<file path="src/rtl/gate_test_pkg.sv">
// Shared FSM encoding and 2-input gate truth tables for the gate tester.
// Truth-table bit i holds the expected gate output for input vector {a,b} = i.
package gate_test_pkg;

   typedef enum logic [2:0] {
      ST_IDLE   = 3'd0,
      ST_APPLY  = 3'd1,
      ST_WAIT   = 3'd2,
      ST_SAMPLE = 3'd3,
      ST_DONE   = 3'd4
   } state_t;

   localparam logic [3:0] TT_OR2   = 4'b1110;
   localparam logic [3:0] TT_AND2  = 4'b1000;
   localparam logic [3:0] TT_NOR2  = 4'b0001;
   localparam logic [3:0] TT_NAND2 = 4'b0111;

endpackage

</file>
<file path="src/rtl/settle_timer.sv">
// Settle down-counter: load takes value, expire flags the last wait cycle (count == 1).
// Latency: expire is a decode of the registered count; no backpressure, load always wins.
module settle_timer (
   input  logic       clk,
   input  logic       rst_n,
   input  logic       load,
   input  logic [3:0] value,
   output logic       expire
);

   logic [3:0] count;

   always_ff @(posedge clk or negedge rst_n) begin
      if (!rst_n) begin
         count <= 4'd0;
      end else if (load) begin
         count <= value;
      end else if (count != 4'd0) begin
         count <= count - 4'd1;
      end
   end

   assign expire = (count == 4'd1);

endmodule

</file>
<file path="src/rtl/gate_tester.sv">
// Exhaustive 2-input gate tester: drives vectors 0..3, waits SETTLE cycles, compares dut_y to EXP_TT.
// Latency: done pulses 1+4*(SETTLE+2) cycles after start is sampled; start outside IDLE is dropped.
module gate_tester
   import gate_test_pkg::*;
#(
   parameter int unsigned SETTLE = 2,
   parameter logic [3:0]  EXP_TT = TT_OR2
) (
   input  logic       clk,
   input  logic       rst_n,
   input  logic       start,
   input  logic       dut_y,
   output logic       dut_a,
   output logic       dut_b,
   output logic       busy,
   output logic       done,
   output logic       pass,
   output logic [3:0] fail_mask,
   output logic [1:0] vec_idx
);

   localparam logic [3:0] SETTLE_V = 4'(SETTLE);

   state_t state;
   logic   expire;

   settle_timer u_timer (
      .clk    (clk),
      .rst_n  (rst_n),
      .load   (state == ST_APPLY),
      .value  (SETTLE_V),
      .expire (expire)
   );

   always_ff @(posedge clk or negedge rst_n) begin
      if (!rst_n) begin
         state     <= ST_IDLE;
         dut_a     <= 1'b0;
         dut_b     <= 1'b0;
         busy      <= 1'b0;
         done      <= 1'b0;
         pass      <= 1'b0;
         fail_mask <= 4'd0;
         vec_idx   <= 2'd0;
      end else begin
         done <= 1'b0;
         case (state)
            ST_IDLE: begin
               if (start) begin
                  state     <= ST_APPLY;
                  vec_idx   <= 2'd0;
                  fail_mask <= 4'd0;
                  pass      <= 1'b0;
                  busy      <= 1'b1;
               end
            end
            ST_APPLY: begin
               {dut_a, dut_b} <= vec_idx;
               state          <= ST_WAIT;
            end
            ST_WAIT: begin
               if (expire) begin
                  state <= ST_SAMPLE;
               end
            end
            ST_SAMPLE: begin
               // Case-inequality so an X or floating gate output is reported as a failure.
               if (dut_y !== EXP_TT[vec_idx]) begin
                  fail_mask[vec_idx] <= 1'b1;
               end
               if (vec_idx == 2'd3) begin
                  state <= ST_DONE;
                  busy  <= 1'b0;
               end else begin
                  vec_idx <= vec_idx + 2'd1;
                  state   <= ST_APPLY;
               end
            end
            ST_DONE: begin
               done    <= 1'b1;
               pass    <= (fail_mask == 4'd0);
               dut_a   <= 1'b0;
               dut_b   <= 1'b0;
               vec_idx <= 2'd0;
               state   <= ST_IDLE;
            end
            default: begin
               state <= ST_IDLE;
            end
         endcase
      end
   end

endmodule
</file>
<file path="config.mk">
export PLATFORM = asap7
export DESIGN_NAME = gate_tester
export DESIGN_NICKNAME = d
export VERILOG_FILES = /design/src/rtl/gate_test_pkg.sv /design/src/rtl/settle_timer.sv /design/src/rtl/gate_tester.sv
export SDC_FILE = /design/constraint.sdc
export NUM_CORES = 1
export LEC_CHECK = 0
export ABC_AREA = 0
export BUFFER_PORTS_ARGS = -buffer_cell BUFx2_ASAP7_75t_R
export CAP_MARGIN = 20
export CORE_ASPECT_RATIO = 1.5
export CORE_MARGIN = 3
export CORE_UTILIZATION = 40
export CORNER = BC
export DETAILED_ROUTE_END_ITERATION = 7
export HOLD_SLACK_MARGIN = 3.0
export SETUP_SLACK_MARGIN = 5.0
export SYNTH_ARGS = -nofsm -noshare
export SYNTH_HDL_FRONTEND = slang
export SYNTH_HIERARCHICAL = 1
export SYNTH_MINIMUM_KEEP_SIZE = 0
export SYNTH_SLANG_ARGS = --single-unit
</file>
<file path="constraint.sdc">
# times in ps, capacitances in fF
create_clock -name clk -period 223 [get_ports clk]
set_clock_uncertainty 20 [all_clocks]
set_input_delay 22.3 -clock clk [delete_from_list [all_inputs] [get_ports clk]]
set_output_delay 22.3 -clock clk [all_outputs]
set_load 1 [all_outputs]
</file>
==> qor.txt, run 1 <==
I/O Pins - 15
Buffer count from post-CTS setup fixing - 0
# rows - 26
CP Capture Point - u_timer/count[2]
NumNets Final - 146
Root buffer cell - BUFx2
Final setup TNS - 0 ps
Seq. cell area - 6.82 um2
Synth top cells by count - INVx1 (20), DFFASRHQNx1 (18), AO21x1 (9), AND2x2 (4), NOR2x1 (4)
Setup violations, final - 0
Top_reg_cell synth - DFFASRHQNx1
Ratio of cells with drive above 1 in the final layout - 0.343
Syn Area/Cell - 0.142 um2
Post-Route WL - 292 um
Simple-gate share of the synthesized area - 0.175
Drt first pass iters - 4
Die area - 145 um2
Reg-to-Reg End - u_timer/count[2]
H-tree levels - 1
Worst slew pin tran - 58.4 ps
Overall Power - 0.659 mW
Post-cts resize count - 0
Post-synthesis compound-gate area fraction - 0.218
Largest net degree at the start of global routing - 19
Distinct cell type count after synthesis - 32
Critical Path RT - 223 ps
RSZ-0062 raised after global routing - no
Fmax - 5.22 GHz
Die Width - 10.9 um
Yosys top cell area share - 0.480
Cell with the most instances after synthesis - INVx1
# port buffers - 14
Status - finished clean
Tmin final - 192 ps
Critical path launch point - state[2]
Critical path startpoint category - flip-flop
Longest Clk Path Bufs - 2
Crit path DAT - 192 ps
Max-Cap Viols - 0
Initial Utilization - 0.421
CTS tree - built
Async SR Flop Fraction - 1.00
DP HPWL - 240 um
Diode count - 0
TritonCTS Buffers - 3
Routability cong. - 0.516
#FFs+latches synth - 18
Clk slew on worst S/H paths - 22 ps
Core Area - 33.7 um2
Vias in the first global route - 970
Vias per cell - 5.28
Area occupied by multi-input gates - 5.76 um2
Die Height - 13.3 um
GR Util All Layers - 0.0256
Worst setup EP type - flip-flop
FF-to-FF path depth - 6
P_leak - 7.72 nW
Remaining Overflow, GRT - 0
Dpl cells - 184
Synth Instances - 100
Crit path max fanout - 6
Area Overhead vs Synth - 26.1%
Fill count - 202
Synthesized-area fraction occupied by xor and xnor cells - 0.0113
Register area share after synthesis - 0.480
Residual DRC - 0
Slew headroom - 0.817
Skew-Pair Late Insertion Delay - 33 ps
Synth top area cells - DFFASRHQNx1 (48%), INVx1 (6.2%), AO21x1 (5.5%)
Final worst path period share - 0.860
First DRT Iteration DRCs - 35
CTS sink cnt - 18
Via count - 1014
Reg2reg start - state[2]
Hold crit path type - input pin to async pin
WL/cell - 1.52 um
Worst setup path class - flip-flop to flip-flop
Number of non-filler instances in the completed layout - 192
Yosys warning total - 33
Hold Violations, Final - 0
PD cells - 36800 nW/um2
Reg-to-reg slack, setup - 31 ps
Largest family of logic cells by synthesized area - compound AO/OA/AOI/OAI gates
Mapped Area - 14.2 um2
Adder-cell share of the synthesized area - 0
Worst VDD drop - 10.9 mV
First-pass GRT wire length - 478 um
Slew Limit Fails - 0
Detail Route Antenna Nets - 0
Cell taking the most area after synthesis - DFFASRHQNx1
==> placed cells by master, fill, tap and decap left out <==
cell         instances
AND4x1               2
AO32x1               1
AOI21x1              1
OR3x1                2
NAND2x1              3
INVx1               20
AND4x2               2
AOI22x1              1
BUFx3                3
AO21x1               9
AOI211x1             2
INVx2                1
TIEHIx1             19
NAND2x2              2
AO32x2               3
BUFx2               22
NOR2x1               4
AND3x2               1
AND2x2               4
DFFASRHQNx1         18
INVx3                1
AO22x1               2
OAI21x1              1
TIELOx1              3
AND5x1               2
OR2x4                1
OA21x2               3
XOR2x2               1
OA211x2              3
AO221x2              1
AND3x1               2
==> layer usage <==
layer	global-route usage	up-vias	wire length, um
M2	0.0492	555	104
M5	0.00875	0	9
M6	0	0	0
M4	0.0122	12	24
M3	0.0535	54	153
M1	-	393	-
M7	0	-	0
==> stage by stage <==
stage	instance area [um2]	util	hold slack [ps]	setup slack (ps)
floorplan	15.0	-	-14.6	28.7
global placement	17.4	0.514	10.7	38.2
detailed placement	17.4	0.514	11.0	35.5
CTS	17.9	0.532	6.85	31.7
global route	17.9	0.532	6.65	27.1
finish	17.9	0.532	7.15	31.3
==> sequential cells by signal, summed over array words and instances (netlist names) <==
signal	flops
pass	1
busy	1
state	3
done	1
dut_b	1
dut_a	1
fail_mask	4
vec_idx	2
u_timer/count	4
==> area by class of cell <==
| cell class | count | area share |
|---|---|---|
| Sequential cell | 18 | 0.380 |
| Tie cell | 22 | 0.0537 |
| Clock buffer | 3 | 0.0122 |
| Multi-Input combinational cell | 53 | 0.321 |
| Tap cell | 52 | 0.0846 |
| Timing Repair Buffer | 22 | 0.0919 |
| Inverter | 22 | 0.0561 |
==> cell families (layout without fill, tap and decap cells) <==
logic type,after synthesis,after routing
AO/OA/AOI/OAI,27,27
buffers and inverters,26,47
AND/OR/NAND/NOR,25,25
flip-flops,18,18
other,3,22
XOR/XNOR,1,1
==> what timing repair did <==
action,CTS,global route
hold endpoints to repair,23,0
hold buffers,5,0
setup endpoints to repair,0,0
==> critical path, stage by stage (launching register included) <==
cell	delay (ps)
DFFASRHQNx1	45
INVx1	15
OR3x1	17
INVx1	22
INVx3	12
AND5x1	30
AO221x2	17
==> where the power goes <==
group,total [mW],internal (mW),switching [mW]
clock network,0.0543,0.0184,0.0359
registers,0.237,0.190,0.0467
logic,0.368,0.188,0.180
total,0.659,0.397,0.263
==> how the worst min path moves through the flow <==
stage | endpoint | slack [ps] | depth (start not counted)
floorplan | busy | -15 | 0
detailed placement | fail_mask[1] | 11 | 1
finish | fail_mask[3] | 7 | 4
CTS | fail_mask[0] | 7 | 4
global route | fail_mask[3] | 7 | 4
global placement | fail_mask[1] | 11 | 1
(Power assumes the default switching activity.)
==> run 2: changes to the inputs <==
--- a/config.mk
+++ b/config.mk
@@ -5,7 +5,7 @@
 export SDC_FILE = /design/constraint.sdc
 export NUM_CORES = 1
 export LEC_CHECK = 0
-export ABC_AREA = 0
+export ABC_AREA = 1
 export BUFFER_PORTS_ARGS = -buffer_cell BUFx2_ASAP7_75t_R
 export CAP_MARGIN = 20
 export CORE_ASPECT_RATIO = 1.5
==> run 2 against run 1 <==
  * Critical path depth did not move
  * Area after synthesis increased by 21%
  * Routed wire length increased by 6.5%
==> qor.txt, run 2 <==
Critical Path RT - 224 ps (about the same)
Synth top area cells - DFFASRHQNx1 (40%), OAI21x1 (8.8%), NAND2x1 (8.7%)
Via count - 1066 (+5.1%)
Vias per cell - 4.89 (-7.4%)
H-tree levels - 1 (unchanged)
Root buffer cell - BUFx2
Syn Area/Cell - 0.138 um2 (-2.6%)
Routability cong. - 0.496 (-3.8%)
CTS sink cnt - 18 (unchanged)
Post-Route WL - 311 um (+6.5%)
Async SR Flop Fraction - 1.00 (unchanged)
P_int - 0.355 mW (-10%)
NumNets Final - 168 (+15%)
Ratio of cells with drive above 1 in the final layout - 0.253 (-0.0898)
Die Width - 11.3 um (+4.4%)
Commonest non-fill, non-tap cells in the layout - BUFx2 (22), TIEHIx1 (19), DFFASRHQNx1 (18), NAND2x1 (17), INVx1 (16)
Max-Cap Viols - 0 (unchanged)
P_leak - 9.78 nW (+27%)
#FFs+latches synth - 18 (unchanged)
Post-cts resize count - 0 (unchanged)
Cell taking the most area after synthesis - DFFASRHQNx1
Slew Limit Fails - 0 (unchanged)
Top flop regs - fail_mask (4), u_timer/count (4), state (3)
Status - finished clean
Yosys warning total - 33 (unchanged)
Die area - 159 um2 (+10%)
DP HPWL - 258 um (+7.6%)
Drt first pass iters - 2 (-2)
Skew-Pair Late Insertion Delay - 33 ps (about the same)
Synth top cells by count - DFFASRHQNx1 (18), NAND2x1 (17), INVx1 (16), NOR2x1 (13), OAI21x1 (13)
Worst slew pin tran - 66.6 ps (+8.21 ps)
Slew headroom - 0.792 (-0.0257)
Yosys top cell area share - 0.398 (-0.0824)
I/O Pins - 15 (unchanged)
# rows - 28 (+7.7%)
Setup violations, final - 0 (unchanged)
Area Overhead vs Synth - 21.6%
Vias in the first global route - 1089 (+12%)
Worst setup EP type - flip-flop
Tmin final - 193 ps (+0.855 ps)
PD cells - 34600 nW/um2 (-5.9%)
Switch share - 0.508 (+0.110)
CTS tree - built
Register area share after synthesis - 0.398 (-0.0824)
First DRT Iteration DRCs - 41 (+17%)
Clk pwr share - 0.075 (-0.007)
Final worst path period share - 0.864 (+0.00383)
Logic pwr share - 0.596 (+0.038)
Detail Route Antenna Nets - 0 (unchanged)
Top_reg_cell synth - DFFASRHQNx1
GR Util All Layers - 0.0257 (+0.000132)
Sw power - 0.367 mW (+40%)
Hold Violations, Final - 0 (unchanged)
Clk slew on worst S/H paths - 22 ps (about the same)
RSZ-0062 raised after global routing - no
Fin util - 0.522 (-0.0100)
Core Area - 40.0 um2 (+19%)
Synth Instances - 124 (+24%)
TritonCTS Buffers - 3 (unchanged)
Commonest non-fill, non-tap cell in the layout - BUFx2
Cell with the most instances after synthesis - DFFASRHQNx1
Post-CTS Hold Buffers - 5 (unchanged)
Worst VDD drop - 11.1 mV (+1.8%)
Critical path startpoint category - flip-flop
Final setup TNS - 0 ps (unchanged)
Buffer count from post-CTS setup fixing - 0 (unchanged)
Largest net degree at the start of global routing - 19 (unchanged)
Crit path max fanout - 6 (unchanged)
Mapped Area - 17.2 um2 (+21%)
Fmax - 5.19 GHz (-0.44%)
Hold crit path type - input pin to async pin
# port buffers - 14 (unchanged)
Distinct cell type count after synthesis - 28 (-13%)
Longest Clk Path Bufs - 2 (unchanged)
Residual DRC - 0 (unchanged)
Crit path DAT - 193 ps (+2 ps)
WL/cell - 1.43 um (-6.2%)
Remaining Overflow, GRT - 0 (unchanged)
Initial Utilization - 0.429 (+0.00757)
Diode count - 0 (unchanged)
First-pass GRT wire length - 517 um (+8.2%)
Part of the power in registers - 0.329 (-0.030)
Die Height - 14.0 um (+5.4%)
Worst setup path class - flip-flop to flip-flop
## run 2: per-stage QoR
step	instance area, um2	hold slack (ps)	worst slack [ps]	power (mW)	std cells
final	20.9	8.07	30.4	0.722	218
after global routing	20.9	8.29	25.0	0.756	218
after CTS	20.9	8.26	29.9	0.730	218
after detailed placement	20.3	11.1	33.9	0.673	210
after global placement	20.3	11.5	35.4	0.672	210
after floorplan	18.0	-14.6	27.2	0.618	143
## run 2: logic make-up after synthesis
kind of cell              Yosys count  share of synthesized area
and+or+nand+nor                    51                      0.319
buffers and inverters              26                     0.0926
AOI/OAI and AO/OA                  25                      0.172
DFF                                18                      0.398
other                               3                    0.00765
xor gates and xnor gates            1                     0.0102
## run 2: layer usage
layer	vias up	global-route usage	wire length, um
M1	435	-	-
M2	589	0.0474	107
M3	33	0.0513	159
M4	9	0.0164	31
M5	0	0.0103	12
M6	0	0	0
M7	-	0	0
## run 2: critical path, stage by stage, from the launching register on
cell,delay (ps)
DFFASRHQNx1,64
INVx3,16
AND3x1,28
INVx4,11
NAND2x1,18
OAI21x1,13
NOR2x2,8
## run 2: final cells by class
cell class | instances | area (um2)
Multi-Input combinational cell | 77 | 8.62
Clock buffer | 3 | 0.219
Fill cell | 245 | 19.1
Tie cell | 22 | 0.962
Sequential cell | 18 | 6.82
Inverter | 22 | 1.14
Timing Repair Buffer | 20 | 1.47
Tap cell | 56 | 1.63
## run 2: path summary, 6_finish.rpt
check | startpoint | end | slack, ps | depth (start not counted)
min reg2reg | busy | busy | 18 | 1
max reg2reg | state[0] | u_timer/count[2] | 30 | 6
max | state[0] | u_timer/count[2] | 30 | 6
min | rst_n | fail_mask[3] | 8 | 4
min in group clk | start | state[0] | 10 | 5
max in group asynchronous | rst_n | state[0] | 159 | 4
## run 2: power groups by stage
stage                     Combinational [mW]  Clock [mW]  Sequential [mW]
after global placement                 0.430           0            0.241
after floorplan                        0.398           0            0.220
after CTS                              0.436      0.0568            0.238
final                                  0.430      0.0543            0.237
after global routing                   0.454      0.0600            0.242
after detailed placement               0.432           0            0.241
==> run 3: changes to the inputs <==
--- a/config.mk
+++ b/config.mk
@@ -10,7 +10,7 @@
 export CAP_MARGIN = 20
 export CORE_ASPECT_RATIO = 1.5
 export CORE_MARGIN = 3
-export CORE_UTILIZATION = 40
+export CORE_UTILIZATION = 35
 export CORNER = BC
 export DETAILED_ROUTE_END_ITERATION = 7
 export HOLD_SLACK_MARGIN = 3.0
==> run 3 against run 2 <==
  * Die area increased by 7.3%
  * Sequential power about the same
  * Fmax decreased by 0.45%
  * Worst hold slack got worse by 1.4 ps
  * Global-route usage decreased by 0.22 points
  * Register-to-register slack about the same
  * Sequential cell count unchanged
  * Largest cell class unchanged
==> qor.txt, run 3 (synthesized netlist as in run 2, its figures left out) <==
Final setup TNS - 0 ps (unchanged)
Area Overhead vs Synth - 23.3%
Root buffer cell - BUFx2
First DRT Iteration DRCs - 19 (-54%)
Via count - 1070 (+0.38%)
Setup violations, final - 0 (unchanged)
Remaining Overflow, GRT - 0 (unchanged)
CTS tree - built
Commonest non-fill, non-tap cell in the layout - BUFx2
Crit path max fanout - 6 (unchanged)
TritonCTS Buffers - 3 (unchanged)
Final instance area - 21.2 um2 (+1.4%)
Crit path DAT - 194 ps (about the same)
Reg-to-Reg End - u_timer/count[1]
Slew headroom - 0.795 (+0.00329)
Reg2reg start - state[0]
FF-to-FF path depth - 6 (unchanged)
RSZ-0062 raised after global routing - no
Worst VDD drop - 12.5 mV (+12%)
Slew Limit Fails - 0 (unchanged)
Die Width - 11.7 um (+3.3%)
Worst setup EP type - flip-flop
Status - finished clean
Largest net degree at the start of global routing - 19 (unchanged)
Clk slew on worst S/H paths - 24 ps (+2 ps)
Core Area - 45.9 um2 (+15%)
Pre-CTS setup slack - 34.6 ps (+0.738 ps)
Drt first pass iters - 2 (unchanged)
Fmax - 5.17 GHz (-0.45%)
Residual DRC - 0 (unchanged)
Routability cong. - 0.514 (+3.6%)
Worst path cell trace - INVx3, AND3x1, INVx4, NAND2x1, OAI21x1, NOR2x2
Top flop regs - fail_mask (4), u_timer/count (4), state (3)
Hold Violations, Final - 0 (unchanged)
Buffer count from post-CTS setup fixing - 0 (unchanged)
Skew-Pair Late Insertion Delay - 34 ps (about the same)
DP HPWL - 266 um (+3.3%)
Detail Route Antenna Nets - 0 (unchanged)
Fin util - 0.461 (-0.0609)
Max-Cap Viols - 0 (unchanged)
Post-Route WL - 303 um (-2.6%)
Initial Utilization - 0.374 (-0.0553)
Critical path startpoint category - flip-flop
Hold crit path type - input pin to async pin
Slowest-stage cell, CP - DFFASRHQNx1
NumNets Final - 168 (unchanged)
Longest Clk Path Bufs - 2 (unchanged)
Placed cell area - 20.4 um2 (+0.57%)
# port buffers - 14 (unchanged)
WL/cell - 1.36 um (-4.8%)
P_leak - 9.94 nW (+1.6%)
Diode count - 0 (unchanged)
Die Height - 14.6 um (+4.0%)
Max incr delay on CP - 64 ps (about the same)
PD cells - 35100 nW/um2 (+1.6%)
Vias in the first global route - 1074 (-1.4%)
Final worst path period share - 0.868 (+0.00389)
Die area - 171 um2 (+7.3%)
Post-route setup slack - 29.5 ps (-0.868 ps)
I/O Pins - 15 (unchanged)
Worst setup path class - flip-flop to flip-flop
GR Util All Layers - 0.0235 (-0.00219)
Overall Power - 0.744 mW (+3.0%)
Ratio of cells with drive above 1 in the final layout - 0.258 (+0.00458)
Critical Path RT - 223 ps (about the same)
First-pass GRT wire length - 514 um (-0.58%)
Reg-to-reg slack, setup - 30 ps (about the same)
CTS sink cnt - 18 (unchanged)
Tmin final - 193 ps (+0.868 ps)
Worst slew pin tran - 65.6 ps (-1.05 ps)
Commonest non-fill, non-tap cells in the layout - BUFx2 (22), TIEHIx1 (19), DFFASRHQNx1 (18), NAND2x1 (17), INVx1 (16)
# rows - 30 (+7.1%)
H-tree levels - 1 (unchanged)
Vias per cell - 4.80 (-1.9%)
==> run 3: cell types whose count changed in the layout (fill, tap and decap cells not counted), sizes merged <==
cell / before / now
BUF: 23 / 24
==> run 3: what timing repair did <==
item | CTS | global route
gates resized for setup | 0 | 0
endpoints found under the hold margin | 27 | 0
hold buffers | 5 | 0
==> run 3: how the worst max path moves through the flow <==
stage / from / end / slack, ps
floorplan: state[0] / u_timer/count[2] / 27
global placement: state[2] / fail_mask[3] / 35
detailed placement: state[0] / u_timer/count[1] / 35
CTS: state[0] / u_timer/count[1] / 29
global route: state[0] / u_timer/count[1] / 25
finish: state[0] / u_timer/count[1] / 30
==> run 3: layout make-up <==
type	instances	area, um2
Timing Repair Buffer	20	1.47
Multi-Input combinational cell	77	8.62
Tap cell	60	1.75
Tie cell	22	0.962
Clock buffer	4	0.394
Fill cell	255	24.8
Sequential cell	18	6.82
Inverter	22	1.14
==> run 3: power by group <==
group          internal [mW]  leakage, nW  switching (mW)
Clock                 0.0384        0.283          0.0378
Combinational          0.169         7.69           0.261
Sequential             0.168         1.97          0.0696
Total                  0.375         9.94           0.369
==> run 3: routing by layer <==
metal / GRT usage / routed length [um] / up-vias
M5: 0.00628 / 5 / 0
M2: 0.0390 / 94 / 589
M4: 0.0142 / 30 / 10
M3: 0.0536 / 173 / 35
M1: - / - / 436
M6: 0 / 0 / 0
M7: 0 / 0 / -
==> run 3: critical path, delay by kind of cell, from the launching register on <==
family                 cells  cell delay [ps]
buffers and inverters      2               27
AOI/OAI and AO/OA          1               13
DFF                        1               64
and+or+nand+nor            3               54
==> run 3: per-stage QoR <==
step	hold WS, ps	cells
after floorplan	-14.6	143
after global placement	10.7	214
after detailed placement	11.1	214
after CTS	6.30	223
after global routing	5.38	223
final	6.64	223
